==> src/rtl/dispense_cmd_initiator.sv <==
`default_nettype none
// ============================================================================
// Module      : dispense_cmd_initiator
// Description : Queues candy orders in a small FIFO and issues each one to the
//               dispenser with a four-phase handshake:
//               amount setup -> candyflag high -> ack high -> candyflag low
//               -> ack low.
//               The optional handshake timeout is compiled in with the macro
//               DISPENSE_CMD_TIMEOUT_EN. Without it the FSM waits forever for
//               the acknowledge, err_timeout is tied low and err_clr is ignored.
// Ports       : clk_x1       in   12 MHz system clock (rising edge)
//               rstn         in   synchronous active-low reset
//               order_valid  in   order push strobe
//               order_amount in   [1:0] candy amount code of the order
//               order_ready  out  FIFO can accept a push (low in reset)
//               handshake    in   asynchronous acknowledge from dispenser
//               candyflag    out  dispense request to the dispenser
//               stateamount  out  [1:0] amount presented to the dispenser
//               busy         out  FSM is not in IDLE
//               done_pulse   out  one-cycle pulse when a transfer completes
//               fifo_count   out  [4:0] number of queued orders
//               err_timeout  out  sticky handshake timeout flag
//               err_clr      in   clears err_timeout and leaves ERR
// Revision    : 1.0 - initial release
// ============================================================================
module dispense_cmd_initiator #(
    parameter logic [23:0] TIMEOUT_CYCLES = 24'd12_000_000,
    parameter int          FIFO_DEPTH     = 4
) (
    input  logic       clk_x1,
    input  logic       rstn,
    input  logic       order_valid,
    input  logic [1:0] order_amount,
    output logic       order_ready,
    input  logic       handshake,
    output logic       candyflag,
    output logic [1:0] stateamount,
    output logic       busy,
    output logic       done_pulse,
    output logic [4:0] fifo_count,
    output logic       err_timeout,
    input  logic       err_clr
);

    localparam int         ADDR_W     = (FIFO_DEPTH > 1) ? $clog2(FIFO_DEPTH) : 1;
    localparam logic [4:0] FULL_COUNT = 5'(FIFO_DEPTH);

    localparam logic [2:0] ST_IDLE    = 3'd0;
    localparam logic [2:0] ST_SETUP   = 3'd1;
    localparam logic [2:0] ST_REQ     = 3'd2;
    localparam logic [2:0] ST_RELEASE = 3'd3;
    localparam logic [2:0] ST_ERR     = 3'd4;

    logic [2:0]        state;
    logic [2:0]        next_state;

    // ------------------------------------------------------------------------
    // Order FIFO
    // ------------------------------------------------------------------------
    logic [1:0]        fifo_mem [FIFO_DEPTH];
    logic [ADDR_W-1:0] wr_ptr;
    logic [ADDR_W-1:0] rd_ptr;
    logic [4:0]        count;
    logic              push;
    logic              pop;

    // Gating with rstn keeps the upstream from believing a push landed while
    // the FIFO is being flushed.
    assign order_ready = rstn && (count != FULL_COUNT);
    assign push        = order_valid && order_ready;
    assign pop         = (state == ST_IDLE) && (count != 5'd0);
    assign fifo_count  = count;

    always_ff @(posedge clk_x1) begin
        if (!rstn) begin
            wr_ptr <= '0;
            rd_ptr <= '0;
            count  <= 5'd0;
        end else begin
            if (push) begin
                wr_ptr <= wr_ptr + 1'b1;
            end
            if (pop) begin
                rd_ptr <= rd_ptr + 1'b1;
            end
            case ({push, pop})
                2'b10:   count <= count + 5'd1;
                2'b01:   count <= count - 5'd1;
                default: count <= count;
            endcase
        end
    end

    // Storage carries no reset: emptiness is defined by the pointers/count.
    always_ff @(posedge clk_x1) begin
        if (push) begin
            fifo_mem[wr_ptr] <= order_amount;
        end
    end

    // ------------------------------------------------------------------------
    // Acknowledge synchronizer
    // ------------------------------------------------------------------------
    logic hs_meta;
    logic hs_s;

    always_ff @(posedge clk_x1) begin
        if (!rstn) begin
            hs_meta <= 1'b0;
            hs_s    <= 1'b0;
        end else begin
            hs_meta <= handshake;
            hs_s    <= hs_meta;
        end
    end

    // ------------------------------------------------------------------------
    // Handshake timeout
    // ------------------------------------------------------------------------
    logic tmo_hit;

`ifdef DISPENSE_CMD_TIMEOUT_EN
    logic [23:0] tmo_cnt;
    logic        err_flag;

    assign tmo_hit = ((state == ST_REQ) || (state == ST_RELEASE)) &&
                     (tmo_cnt == (TIMEOUT_CYCLES - 24'd1));
    assign err_timeout = err_flag;

    // Each waiting phase (REQ, RELEASE) gets its own full budget: the counter
    // restarts on every entry into either state.
    always_ff @(posedge clk_x1) begin
        if (!rstn) begin
            tmo_cnt  <= 24'd0;
            err_flag <= 1'b0;
        end else begin
            if (((next_state == ST_REQ) || (next_state == ST_RELEASE)) &&
                (next_state != state)) begin
                tmo_cnt <= 24'd0;
            end else if ((state == ST_REQ) || (state == ST_RELEASE)) begin
                tmo_cnt <= tmo_cnt + 24'd1;
            end

            if ((next_state == ST_ERR) && (state != ST_ERR)) begin
                err_flag <= 1'b1;
            end else if (err_clr) begin
                err_flag <= 1'b0;
            end
        end
    end
`else
    logic unused_cfg;

    assign tmo_hit     = 1'b0;
    assign err_timeout = 1'b0;
    assign unused_cfg  = err_clr ^ (^TIMEOUT_CYCLES);
`endif

    // ------------------------------------------------------------------------
    // FSM: state register
    // ------------------------------------------------------------------------
    always_ff @(posedge clk_x1) begin
        if (!rstn) begin
            state <= ST_IDLE;
        end else begin
            state <= next_state;
        end
    end

    // ------------------------------------------------------------------------
    // FSM: next-state logic
    // ------------------------------------------------------------------------
    always_comb begin
        next_state = state;
        case (state)
            ST_IDLE: begin
                if (pop) begin
                    next_state = ST_SETUP;
                end
            end
            ST_SETUP: begin
                next_state = ST_REQ;
            end
            ST_REQ: begin
                // A stale ack already high on entry still advances normally.
                if (hs_s) begin
                    next_state = ST_RELEASE;
                end else if (tmo_hit) begin
                    next_state = ST_ERR;
                end
            end
            ST_RELEASE: begin
                if (!hs_s) begin
                    next_state = ST_IDLE;
                end else if (tmo_hit) begin
                    next_state = ST_ERR;
                end
            end
            ST_ERR: begin
`ifdef DISPENSE_CMD_TIMEOUT_EN
                if (err_clr) begin
                    next_state = ST_IDLE;
                end
`else
                next_state = ST_IDLE;
`endif
            end
            default: begin
                next_state = ST_IDLE;
            end
        endcase
    end

    // ------------------------------------------------------------------------
    // FSM: outputs
    // ------------------------------------------------------------------------
    // Decoded straight from the state register so that a reset edge drops the
    // request on that same edge.
    always_comb begin
        candyflag = (state == ST_REQ);
        busy      = (state != ST_IDLE);
    end

    // Amount is captured on the pop edge and held until the next pop, which
    // gives the dispenser one SETUP cycle of stable amount before the flag.
    always_ff @(posedge clk_x1) begin
        if (!rstn) begin
            stateamount <= 2'd0;
            done_pulse  <= 1'b0;
        end else begin
            if (pop) begin
                stateamount <= fifo_mem[rd_ptr];
            end
            done_pulse <= (state == ST_RELEASE) && (next_state == ST_IDLE);
        end
    end

endmodule
`default_nettype wire

==> config.mk <==
export PLATFORM = asap7
export DESIGN_NAME = dispense_cmd_initiator
export DESIGN_NICKNAME = d
export VERILOG_FILES = /design/src/rtl/dispense_cmd_initiator.sv
export SDC_FILE = /design/constraint.sdc
export NUM_CORES = 1
export LEC_CHECK = 0
export BUFFER_PORTS_ARGS = -buffer_cell BUFx2_ASAP7_75t_R
export CAP_MARGIN = 20
export CORE_ASPECT_RATIO = 1.5
export CORE_MARGIN = 0.75
export CORE_UTILIZATION = 25
export CORNER = BC
export DETAILED_ROUTE_END_ITERATION = 8
export HOLD_SLACK_MARGIN = 6.0
export PLACE_DENSITY = 0.52
export SYNTH_ARGS = -nofsm -noshare
export SYNTH_HDL_FRONTEND = slang
export SYNTH_SLANG_ARGS = --single-unit
==> constraint.sdc <==
# times in ps, capacitances in fF
create_clock -name clk_x1 -period 270 [get_ports clk_x1]
set_input_delay 13.5 -clock clk_x1 [delete_from_list [all_inputs] [get_ports clk_x1]]
set_output_delay 13.5 -clock clk_x1 [all_outputs]
set_load 1 [all_outputs]
Yosys cells after proc, flatten, opt, wreduce, memory -nomap -nowiden
Memory sizes are Yosys's and may differ from the RTL's. A register that Yosys moved wholly into a read port is not among the register bits.
Index checks and enable logic that the tools add are counted.
{ "op_classes": {"n_eq_ne": 6, "n_mux": 7, "n_addsub": 4, "n_reduce_logical": 10} }
{ "ops": {"columns": ["op", "count"], "rows": [
  ["$pmux W3 S4", 1],
  ["$pmux W5 S2", 1],
  ["$mux W3", 3],
  ["$eq A3 B2 Y1 const B", 2],
  ["$logic_not A3 Y1", 2],
  ["$add A5 B1 Y5 const B", 1],
  ["$ne A5 B3 Y1 const B", 1],
  ["$reduce_bool A5 Y1", 1],
  ["$sub A5 B1 Y5 const B", 1],
  ["$add A2 B1 Y2 const B", 2],
  ["$logic_and A1 B1 Y1", 4],
  ["$eq A3 B1 Y1 const B", 1],
  ["$reduce_bool A3 Y1", 1],
  ["$eq A2 B1 Y1 const B", 1],
  ["$eq A2 B2 Y1 const B", 1],
  ["$mux W1", 2],
  ["$reduce_bool A2 Y1", 1],
  ["$logic_not A1 Y1", 1]
]} }
{ "word_totals": {"ff_bits": 15, "n_memories": 1, "ram_bits": 8, "output_inout_bits": 12, "inputBits": 7, "elab_cells": 35} }
{ "memory_table": {"columns": ["memory", "words", "width", "rd", "rd_clocked_by_memory_dff", "wr", "line", "source"], "rows": [
  ["fifo_mem", 4, 2, 1, 1, 1, "60", "logic [1:0] fifo_mem [FIFO_DEPTH];"]
]} }

Logic depth before layout (Yosys ltp)
Gate-level depths: netlist of the first run.
{ "logic_depth": {"ltp_word": 6, "ltp_mapped": 12, "mapped_depth_nobuf": 11} }

Worst setup path before layout of the first run
OpenSTA, ideal clock, no wires.
{ "synth_timing": {"kind": "reg2reg", "start": "reg count[0], in the netlist fifo_count[0]", "end": "reg count[3], in the netlist fifo_count[3]", "path_slack_ps": 0.3, "period_less_slack_ps": 269.7, "t_arrival_ps": 254.7, "required_time_ps": 255.0, "path_stages_with_launch": 12, "path_cell_list": "DFFHQNx1 AND5x2 NOR2x2 AND2x2 FAx1 INVx1 FAx1 AND3x1 INVx1 OA33x2 XNOR2x1 AND2x2"} }
{ "synth_between": {"elab_chain_len": 5} }
{ "synth_rtl": {"columns": ["element", "line", "source"], "rows": [
  ["start: declaration", "63", "logic [4:0] count;"],
  ["start signal: assignment", "87", "2'b10: count <= count + 5'd1;"],
  ["start signal: assignment", "88", "2'b01: count <= count - 5'd1;"],
  ["start signal: assignment", "89", "default: count <= count;"],
  ["$ne A5 B3 Y1", "69", "assign order_ready = rstn && (count != FULL_COUNT);"],
  ["$logic_and A1 B1 Y1", "69", null],
  ["$logic_and A1 B1 Y1", "70", "assign push = order_valid && order_ready;"],
  ["$eq A2 B1 Y1 or $eq A2 B2 Y1 (tied branches)", "86", "case ({push, pop})"],
  ["$pmux W5 S2 or $reduce_bool A2 Y1 (tied branches)", null, null]
]} }
Parallel ways exist; a longest one is shown, timed or not.
A chain may end at the register's enable or synchronous reset.

Worst setup path after layout of the first run
{ "layout_timing": {"start": "reg count[2], in the netlist fifo_count[2]", "end": "reg count[3], in the netlist fifo_count[3]"} }
The elaborated chain is that of the path after synthesis.

==> results.md, run 1 <==
- Largest area contributor in the synthesized netlist: DFFHQNx1
- Pre-CTS setup slack: 2.411 ps
- Worst IR Drop VDD: 7.688 mV
- Required time at the worst-slack endpoint: 301 ps
- Clock root buffer master: BUFx2
- M2 wire length: 105 µm
- Standard cell core area: 67.97 µm²
- Worst Slack Setup Final: 10.54 ps
- Area growth syn-to-layout: 27.67%
- Mean number of vias per cell: 4.858
- Normalized max-slew margin: 79.14%
- Total overflow reported by the global router: 0
- Number of library cell types mapped by synthesis: 32
- Setup slack of the worst register-to-register path: 11 ps
- Clock tree skew after final layout: 2.550 ps
- Worst setup startpoint: fifo_count[2]
- Combined area of the multi-input logic cells: 9.215 µm²
- Largest family of logic cells by synthesized area: simple AND/OR/NAND/NOR gates
- Minimum period implied by the final worst setup slack: 259.5 ps
- Dominant synthesized flop cell: DFFHQNx1
- Starting Density: 25.74%
- Achievable Freq: 3.854 GHz
- End of the critical path: fifo_count[3]
- Syn Std Cell Area: 17.50 µm²
- Routed length per placed instance: 1.226 µm
- Max capacitance violation total: 0
- Slew @ Worst Pin: 66.75 ps
- Number of nets with antenna violations after detailed routing: 0
- Global-route wire length before repair: 495 µm
- Post-synthesis register bit count: 24
- Number of instances in the synthesized netlist: 131
- Sequential fraction of the synthesis area: 40.00%
- Critical Path AT: 291 ps
- Post-Synthesis Net Count: 140
- Global routing usage on M4: 0.4739%
- CP max FO: 4
- Hold Path Stages: 3
- Die Ht: 11.75 µm
- Average instance area after synthesis: 0.1336 µm²
- Clock tree from TritonCTS: done
- First-pass detailed-route iteration total: 4
- Ports: 19
- Final wirelength: 293 µm
- TritonCTS sink count: 24
- Die outline width: 8.330 µm
- Post-synthesis share of cell area spent on xor and xnor gates: 4.833%
- Global-route M2 utilization: 7.244%
- RD Place Congestion: 0.4924
- Area of the die: 97.84 µm²
- Filler cell count in the final layout: 350
- Post-synthesis compound-gate area fraction: 16.92%
- Type of destination of the critical path: flip-flop
- Reg2reg end: fifo_count[3]
- Worst hold path type: in -> reg
- Async S/R FF share, synth: 0%
- Number of global-route vias before repair: 1193
- Global-route usage over all layers: 4.009%
- Static leakage: 13.55 nW
- Number of pins with negative max-slew slack in the final report: 0
- Fraction of final layout cells sized beyond drive strength 1: 43.64%
- Adder-cell share of the synthesized area: 2.333%
- Net total in the final layout: 175
- Total vias in the final route: 1161
- Final setup violating endpoints: 0
- Port Buffers: 16
- Clock latency reported for the late side of the worst-skew pair: 36 ps
- Simple-gate portion of the synthesized area: 28.25%
- Pin count of the biggest net entering global routing: 16
- Hpwl dp: 238.1 µm
- Period Utilization, post-route: 96.10%
- Clock tree buffer depth: 2
- M3 wire length: 166 µm
- M4 WL: 6 µm
- Register clock-pin slew on the reported worst setup and hold paths: 30 ps
- FF/Latch Area: 6.998 µm²
- DRC errors left: 0
- Number of H-tree levels: 1
- P per Cell Area: 35160 mW/mm²
- Number of buffers added by the clock tree synthesis step: 3
- Type of the worst setup path: reg -> reg
- Hold violation count in the final report: 0
- Antenna diodes: 0
- Status: finished, final reports clean
- Global routing M3 resource utilization: 9.262%
- Post-route insts no fill: 239
- Startpoint of the lowest-slack register-to-register path: fifo_count[2]
- Number of warnings reported in the yosys synthesis log: 1
- Number of rows in the core area: 37
- Origin of the worst min-delay path: rstn
- Top post-synthesis cells by count: DFFHQNx1, INVx1, NAND2x1
- Worst setup SP type: flip-flop
- Biggest area contributors in the synthesized netlist: DFFHQNx1, OA211x2, INVx1, NAND2x1, AND3x1
- Top cell type's share of synthesized area: 40.00%
- # placed instances: 225
- Cell depth of the worst flop-to-flop path: 11
- Count leader, synth: DFFHQNx1
- Most Used Layer, Global Route: M3
- Initial detailed-routing violation count: 22
[routing by layer]
metal,part of all wire [%],vias to the layer above
M7,0,-
M6,0,0
M1,-,490
M4,2.0,16
M3,57,31
M2,36,624
M5,4.8,0
[layout by cell type (no fill, tap or decap), types with 2 or more instances in the layout]
cell      netlist  final
OAI21x1         3      3
NOR2x1          8      8
FAx1            2      2
DFFHQNx1       24     24
AND3x1          8      8
XNOR2x1         3      3
BUFx3           0     12
XNOR2x2         2      2
AND2x2          7      6
BUFx2           3     25
OA21x2          6      6
AO21x1          4      4
OR3x1           5      5
NAND2x1        10     10
OA211x2         8      8
AND2x4          1      2
INVx1          20     20
AND5x1          2      2
[worst min path at each step]
stage,end,slack [ps]
3_5_place_dp,hs_meta,27
5_1_grt,hs_meta,8
2_1_floorplan,hs_meta,16
4_1_cts,hs_meta,8
6_report,state[1],9
3_3_place_gp,hs_meta,27
[sequential cells by signal, indices dropped and copies added (netlist names)]
signal	count
hs_meta	1
fifo_mem	8
fifo_count	5
hs_s	1
rd_ptr	2
done_pulse	1
state	2
stateamount	2
wr_ptr	2
[power by group]
group          total, mW  internal, mW  switching, mW
clock             0.0658        0.0241         0.0417
combinational      0.455         0.259          0.197
sequential         0.264         0.217         0.0467
[worst max-delay path: stages, from the launching register on]
cell and delay (ps):
DFFHQNx1 50, AND5x2 36, NOR2x2 10, AND2x4 18, FAx1 19, INVx1 17
FAx1 23, AND3x1 20, INVx1 6, OA33x2 30, XNOR2x1 9, AND2x2 15
[final cells by class]
| cell class | count | area share, % |
|---|---|---|
| multi-input combinational | 81 | 41.25 |
| sequential | 24 | 31.33 |
| timing repair buffer | 34 | 11.88 |
| tap | 74 | 9.661 |
| inverter | 21 | 4.178 |
| clock buffer | 4 | 1.501 |
| tie | 1 | 0.1958 |
[what timing repair did]
item                                    4_1_cts  5_1_grt
endpoints found under the hold margin         8        0
endpoints found under the setup margin        0        1
setup buffers                                 0        4
hold buffers                                  6        0
resized for setup                             0        1
[kinds of logic after synthesis]
family          Yosys count
simple gates             49
compound gates           25
buf+inv                  25
flops                    24
xor+xnor                  5
fa+ha+maj                 2
other cells               1
[per-stage QoR]
step / power, mW / util [%] / setup TNS [ps] / instance area (µm²) / hold slack [ps]
2_1_floorplan: 0.6274 / - / 0 / 17.50 / 15.65
4_1_cts: 0.7684 / 32.26 / 0 / 21.93 / 8.159
5_1_grt: 0.8170 / 32.86 / -0.2117 / 22.34 / 8.118
3_3_place_gp: 0.6994 / 31.12 / 0 / 21.16 / 27.25
3_5_place_dp: 0.7030 / 31.12 / 0 / 21.16 / 27.38
6_report: 0.7853 / 32.86 / 0 / 22.34 / 8.874
Power figures use the tool's default switching activity.
==> run 2: changes to the inputs <==
==> constraint.sdc (replaced) <==
# times in ps, capacitances in fF
create_clock -name clk_x1 -period 210 [get_ports clk_x1]
set_input_delay 42 -clock clk_x1 [delete_from_list [all_inputs] [get_ports clk_x1]]
set_output_delay 42 -clock clk_x1 [all_outputs]
set_load 1 [all_outputs]
==> run 2 against run 1 <==
Effect of this change:
- cell area is 1.0% higher
- critical path depth stayed put
- the run now ends with setup timing unresolved
- clock power is 19% higher
- first-iteration DRC count is 14% higher
- combinational power is 40% higher
- flip-flop and latch count stayed put
- clock-buffer cell count stayed put
==> results.md, run 2 (synthesized netlist as in run 1, its figures left out) <==
- Worst Slack Setup Final: -43.78 ps (-54.32 ps)
- Most frequent cells in the layout: DFFHQNx1, INVx1, BUFx2, BUFx3, NAND2x1
- Worst setup SP type: flip-flop
- Clock tree buffer depth: 2 (unchanged)
- Startpoint of the lowest-slack register-to-register path: fifo_count[1]
- # placed instances: 234 (+4.0%)
- Buffering stage count on the worst path with inverters included: 2 (unchanged)
- Final wirelength: 306 µm (+4.4%)
- Number of rows in the core area: 37 (unchanged)
- Failing checks: setup timing
- Flip-flop count of the largest register after layout: 8 (unchanged)
- Number of pins with negative max-slew slack in the final report: 0 (unchanged)
- Minimum period implied by the final worst setup slack: 253.8 ps (-5.681 ps)
- Largest reg by FF count: fifo_mem
- Standard cell core area: 67.97 µm² (unchanged)
- Port Buffers: 16 (unchanged)
- P per Cell Area: 46840 mW/mm² (+33%)
- Hpwl dp: 248.1 µm (+4.2%)
- Most common cell after layout, fill and taps aside: DFFHQNx1
- Die Ht: 11.75 µm (unchanged)
- Worst hold path type: in -> reg
- Area growth syn-to-layout: 29.00%
- Cell depth of the worst flop-to-flop path: 11 (unchanged)
- CTS Hold Bufs: 0 (-6)
- Antenna diodes: 0 (unchanged)
- Critical Path AT: 285 ps (-6 ps)
- Final setup violating endpoints: 2 (+2)
- Static leakage: 13.93 nW (+2.8%)
- Number of global-route vias before repair: 1215 (+1.8%)
- Critical-path cell list: AND5x2 -> NOR2x2 -> AND2x4 -> FAx1 -> INVx1 -> FAx1 -> AND3x1 -> INVx1 -> OA33x2 -> XNOR2x1 -> AND2x2
- Initial detailed-routing violation count: 25 (+14%)
- Logic depth of the worst setup path including buffers: 11 (unchanged)
- Reg2reg end: fifo_count[3]
- Achievable Freq: 3.940 GHz (+2.2%)
- Setup slack of the worst register-to-register path: -44 ps (-54 ps)
- Type of destination of the critical path: flip-flop
- Area after DPL: 22.02 µm² (+4.1%)
- Required time at the worst-slack endpoint: 241 ps (-60 ps)
- Starting Density: 25.74% (unchanged)
- Normalized max-slew margin: 79.56% (+0.41 points)
- Net total in the final layout: 177 (+1.1%)
- Pre-CTS setup slack: -49.09 ps (-51.50 ps)
- Global-route wire length before repair: 521 µm (+5.3%)
- Worst IR Drop VDD: 7.099 mV (-7.7%)
- Status: finished, violations left
- CP max FO: 4 (unchanged)
- Final cell area excluding filler cells: 22.57 µm² (+1.0%)
- Area of the die: 97.84 µm² (unchanged)
- Post-route insts no fill: 241 (+0.84%)
- Worst setup startpoint: fifo_count[1]
- Hold violation count in the final report: 0 (unchanged)
- Critical path's top delay family: simple AND/OR/NAND/NOR gates
- Setup total negative slack: -54.18 ps (-54.18 ps)
- DRC errors left: 0 (unchanged)
- Number of H-tree levels: 1 (unchanged)
- Global-route usage over all layers: 4.192% (+0.18 points)
- Mean number of vias per cell: 4.726 (-2.7%)
- Clock root buffer master: BUFx2
- Register clock-pin slew on the reported worst setup and hold paths: 32 ps (+2 ps)
- Max stage delay on crit path: 51 ps (about the same)
- RD Place Congestion: 0.4796 (-2.6%)
- Max capacitance violation total: 0 (unchanged)
- Slew @ Worst Pin: 65.42 ps (-1.325 ps)
- TritonCTS sink count: 24 (unchanged)
- Period Utilization, post-route: 120.8% (+25 points)
- Type of the worst setup path: reg -> reg
- Clock tree from TritonCTS: done
- End of the critical path: fifo_count[3]
- Die outline width: 8.330 µm (unchanged)
- Number of nets with antenna violations after detailed routing: 0 (unchanged)
- Total of cells resized after clock tree synthesis: 0 (unchanged)
- First-pass detailed-route iteration total: 3 (-1)
- Clock latency reported for the late side of the worst-skew pair: 36 ps (about the same)
- Origin of the worst min-delay path: handshake
- Pin count of the biggest net entering global routing: 16 (unchanged)
- Fraction of final layout cells sized beyond drive strength 1: 44.91% (+1.3 points)
- Clock tree skew after final layout: 4.375 ps (+1.825 ps)
- Routed length per placed instance: 1.270 µm (+3.6%)
- Setup repair after global routing missed its margin: true
- Filler cell count in the final layout: 324 (-7.4%)
- Total vias in the final route: 1139 (-1.9%)
- Total overflow reported by the global router: 0 (unchanged)
- Ports: 19 (unchanged)
- Highest-delay cell along the critical path: DFFHQNx1
- Number of buffers added by the clock tree synthesis step: 3 (unchanged)
[run 2: changes by cell type in the layout (fill, tap and decap cells not counted)]
cell	delta
BUFx3	+8
DFFHQNx1	-1
DFFHQNx2	+1
BUFx2	-5
BUFx4f	-1
[run 2: layout make-up]
type	instances	area [µm²]	share of cell area, %
flip-flops and latches	24	7.013	31.07
clock buffers	4	0.2916	1.292
tie cells	1	0.04374	0.1938
well taps	74	2.158	9.561
repair buffers	36	2.916	12.92
multi-input cells	81	9.215	40.83
inverters	21	0.9331	4.134
[run 2: worst register-to-register path, stage by stage (launching register included)]
cell,delay [ps]
DFFHQNx1,51
AND5x2,35
NOR2x2,10
AND2x4,17
FAx1,19
INVx1,16
FAx1,23
AND3x1,21
INVx1,6
OA33x2,29
XNOR2x1,9
AND2x2,15
[run 2: worst min-delay path by stage]
stage	end	depth (start not counted)	slack, ps
floorplan	hs_s	1	33
finish	hs_meta	2	14
detailed placement	hs_s	1	33
CTS	hs_meta	2	13
global placement	hs_s	1	33
global route	hs_meta	2	12
[run 2: timing repair]
item | in CTS | in global routing
pin swaps | 1 | 1
gates cloned | 0 | 0
endpoints found under the setup margin | 3 | 4
setup buffers | 2 | 1
[run 2: per-stage QoR]
stage          power, mW  util (%)  hold slack, ps
3_5_place_dp      0.9638     32.39           33.20
6_report           1.057     33.20           13.61
4_1_cts            1.055     33.08           12.88
5_1_grt            1.100     33.20           11.92
3_3_place_gp      0.9575     32.39           33.25
2_1_floorplan     0.8141         -           32.79
[run 2: report_power, final]
part | internal, mW | total (mW) | switching (mW)
clock | 0.0257 | 0.0786 | 0.0529
sequential | 0.280 | 0.340 | 0.0600
combinational | 0.374 | 0.638 | 0.264
[run 2: routing by layer]
layer  GRT usage (%)  wire length [µm]  vias to the layer above
M5             2.140                16                        0
M7                 0                 0                        -
M1                 -                 -                      492
M3             9.359               165                       24
M4            0.5601                 8                       12
M6                 0                 0                        0
M2             8.223               116                      611
==> run 3: changes to the inputs <==
--- a/config.mk
+++ b/config.mk
@@ -5,15 +5,18 @@
 export SDC_FILE = /design/constraint.sdc
 export NUM_CORES = 1
 export LEC_CHECK = 0
-export BUFFER_PORTS_ARGS = -buffer_cell BUFx2_ASAP7_75t_R
 export CAP_MARGIN = 20
+export CELL_PAD_IN_SITES_DETAIL_PLACEMENT = 1
+export CELL_PAD_IN_SITES_GLOBAL_PLACEMENT = 2
 export CORE_ASPECT_RATIO = 1.5
 export CORE_MARGIN = 0.75
 export CORE_UTILIZATION = 25
 export CORNER = BC
 export DETAILED_ROUTE_END_ITERATION = 8
+export DONT_BUFFER_PORTS = 1
 export HOLD_SLACK_MARGIN = 6.0
-export PLACE_DENSITY = 0.52
+export PLACE_DENSITY = 0.63
 export SYNTH_ARGS = -nofsm -noshare
 export SYNTH_HDL_FRONTEND = slang
 export SYNTH_SLANG_ARGS = --single-unit
+export TNS_END_PERCENT = 30
==> run 3 against run 2 <==
Effect of this change:
- the run still ends with setup timing unresolved
- die area is the same
- sequential power about the same
- worst setup slack worse by 2.3 ps
- flip-flop and latch count did not move
- critical path type unchanged
==> results.md, run 3 (synthesized netlist as in run 1, its figures left out) <==
- Status: finished, violations left
- Failing checks: setup timing
- CP max FO: 4 (unchanged)
- Most frequent cells in the layout: DFFHQNx1, INVx1, BUFx3
- Final wirelength: 317 µm (+3.6%)
- Final cell area excluding filler cells: 22.12 µm² (-2.0%)
- Hold violation count in the final report: 0 (unchanged)
- Net total in the final layout: 171 (-3.4%)
- Clock tree buffer depth: 2 (unchanged)
- Starting Density: 25.74% (unchanged)
- Area growth syn-to-layout: 26.42%
- Largest reg by FF count: fifo_mem
- Standard cell core area: 67.97 µm² (unchanged)
- Critical Path AT: 288 ps (+3 ps)
- Number of global-route vias before repair: 1185 (-2.5%)
- Number of rows in the core area: 37 (unchanged)
- Global-route wire length before repair: 528 µm (+1.3%)
- Max stage delay on crit path: 50 ps (about the same)
- Clock tree skew after final layout: 3.933 ps (-0.4423 ps)
- Antenna diodes: 0 (unchanged)
- Die outline width: 8.330 µm (unchanged)
- Area of the die: 97.84 µm² (unchanged)
- First-pass detailed-route iteration total: 2 (-1)
- Fraction of final layout cells sized beyond drive strength 1: 42.86% (-2.1 points)
- Type of the worst setup path: reg -> reg
- Achievable Freq: 3.905 GHz (-0.90%)
- Worst setup SP type: flip-flop
- Reg2reg end: fifo_count[3]
- Normalized max-slew margin: 79.16% (-0.40 points)
- Worst Slack Setup Final: -46.09 ps (-2.314 ps)
- Max capacitance violation total: 0 (unchanged)
- Number of buffers added by the clock tree synthesis step: 3 (unchanged)
- DRC errors left: 0 (unchanged)
- Setup slack of the worst register-to-register path: -46 ps (-2 ps)
- Critical-path cell list: AND5x2 -> NOR2x2 -> AND2x4 -> FAx1 -> INVx1 -> FAx1 -> AND3x1 -> INVx1 -> OA33x2 -> XNOR2x1 -> AND2x2
- Number of H-tree levels: 1 (unchanged)
- Hpwl dp: 256.6 µm (+3.4%)
- Cell depth of the worst flop-to-flop path: 11 (unchanged)
- Startpoint of the lowest-slack register-to-register path: fifo_count[0]
- Number of pins with negative max-slew slack in the final report: 0 (unchanged)
- Buffering stage count on the worst path with inverters included: 2 (unchanged)
- Initial detailed-routing violation count: 22 (-12%)
- TritonCTS sink count: 24 (unchanged)
- Global-route usage over all layers: 4.384% (+0.19 points)
- Total vias in the final route: 1140 (+0.088%)
- Clock root buffer master: BUFx2
- Number of nets with antenna violations after detailed routing: 0 (unchanged)
- Most common cell after layout, fill and taps aside: DFFHQNx1
- Clock tree from TritonCTS: done
- Worst IR Drop VDD: 7.488 mV (+5.5%)
- Clock latency reported for the late side of the worst-skew pair: 37 ps (about the same)
- Required time at the worst-slack endpoint: 242 ps (about the same)
- Highest-delay cell along the critical path: DFFHQNx2
- Total of cells resized after clock tree synthesis: 0 (unchanged)
- Routed length per placed instance: 1.349 µm (+6.2%)
- Die Ht: 11.75 µm (unchanged)
- Critical path's top delay family: simple AND/OR/NAND/NOR gates
- Fin util: 32.54% (-0.66 points)
- Total design power: 1.032 mW (-2.4%)
- Pin count of the biggest net entering global routing: 15 (-1)
- Destination of the worst hold path: wr_ptr[0]
- Origin of the worst min-delay path: rstn
- P per Cell Area: 46650 mW/mm² (-0.42%)
- Port Buffers: 0 (-16)
- Hold Path Stages: 1 (-1)
- RD Place Congestion: 0.4834 (+0.79%)
- Worst setup startpoint: fifo_count[0]
- Register clock-pin slew on the reported worst setup and hold paths: 31 ps (about the same)
- Period Utilization, post-route: 121.9% (+1.1 points)
- Area after DPL: 21.02 µm² (-4.5%)
- Slew @ Worst Pin: 66.69 ps (+1.270 ps)
- Pre-CTS setup slack: -50.01 ps (-0.9110 ps)
- Setup repair after global routing missed its margin: true
- Type of destination of the critical path: flip-flop
- Worst hold path type: in -> reg
- Ports: 19 (unchanged)
- Minimum period implied by the final worst setup slack: 256.1 ps (+2.314 ps)
- Total overflow reported by the global router: 0 (unchanged)
- Mean number of vias per cell: 4.851 (+2.6%)
- Filler cell count in the final layout: 388 (+20%)
- Final setup violating endpoints: 3 (+1)
- Static leakage: 13.62 nW (-2.2%)
- Flip-flop count of the largest register after layout: 8 (unchanged)
[run 3: cell types whose count changed in the layout (fill, tap and decap cells not counted), sizes merged]
cell  before  now
BUF       40   34
[run 3: where the power goes]
group | internal, mW | switching [mW] | total, mW
Sequential | 0.280 | 0.0570 | 0.337
Combinational | 0.355 | 0.261 | 0.617
Clock | 0.0256 | 0.0521 | 0.0778
[run 3: worst max path at each step]
| stage | to | slack, ps | depth (start not counted) |
|---|---|---|---|
| 2_1_floorplan | fifo_count[3] | -53 | 12 |
| 3_3_place_gp | fifo_count[3] | -41 | 11 |
| 3_5_place_dp | fifo_count[3] | -50 | 11 |
| 4_1_cts | fifo_count[3] | -48 | 11 |
| 5_1_grt | fifo_count[3] | -59 | 11 |
| 6_report | fifo_count[3] | -46 | 11 |
[run 3: timing repair]
action / 4_1_cts / 5_1_grt
setup endpoints to repair: 4 / 4
setup buffers: 0 / 0
pin swaps: 2 / 0
hold buffers: 9 / 2
hold endpoints to repair: 13 / 2
[run 3: per-stage QoR]
step / TNS (ps) / hold slack [ps] / instances
final: -62.96 / 8.301 / 235
after global routing: -101.1 / 6.509 / 235
after CTS: -69.15 / 6.330 / 233
after detailed placement: -74.19 / 33.39 / 220
after global placement: -60.11 / 33.27 / 220
after floorplan: -82.77 / 32.79 / 131
[run 3: layout make-up]
cell class              count  area [µm²]  area share [%]
clock buffers               4      0.2916           1.318
inverters                  21      0.9331           4.219
multi-input cells          81       9.215           41.66
flip-flops and latches     24       7.013           31.71
well taps                  74       2.158           9.756
tie cells                   1     0.04374          0.1978
repair buffers             30       2.464           11.14
[run 3: routing by layer]
metal / wire length (µm) / GRT usage (%) / share of wire [%]
M7: 0 / 0 / 0
M6: 0 / 0 / 0
M5: 13 / 2.096 / 4.1
M4: 16 / 0.6894 / 5.0
M3: 173 / 9.974 / 55
M2: 114 / 8.428 / 36
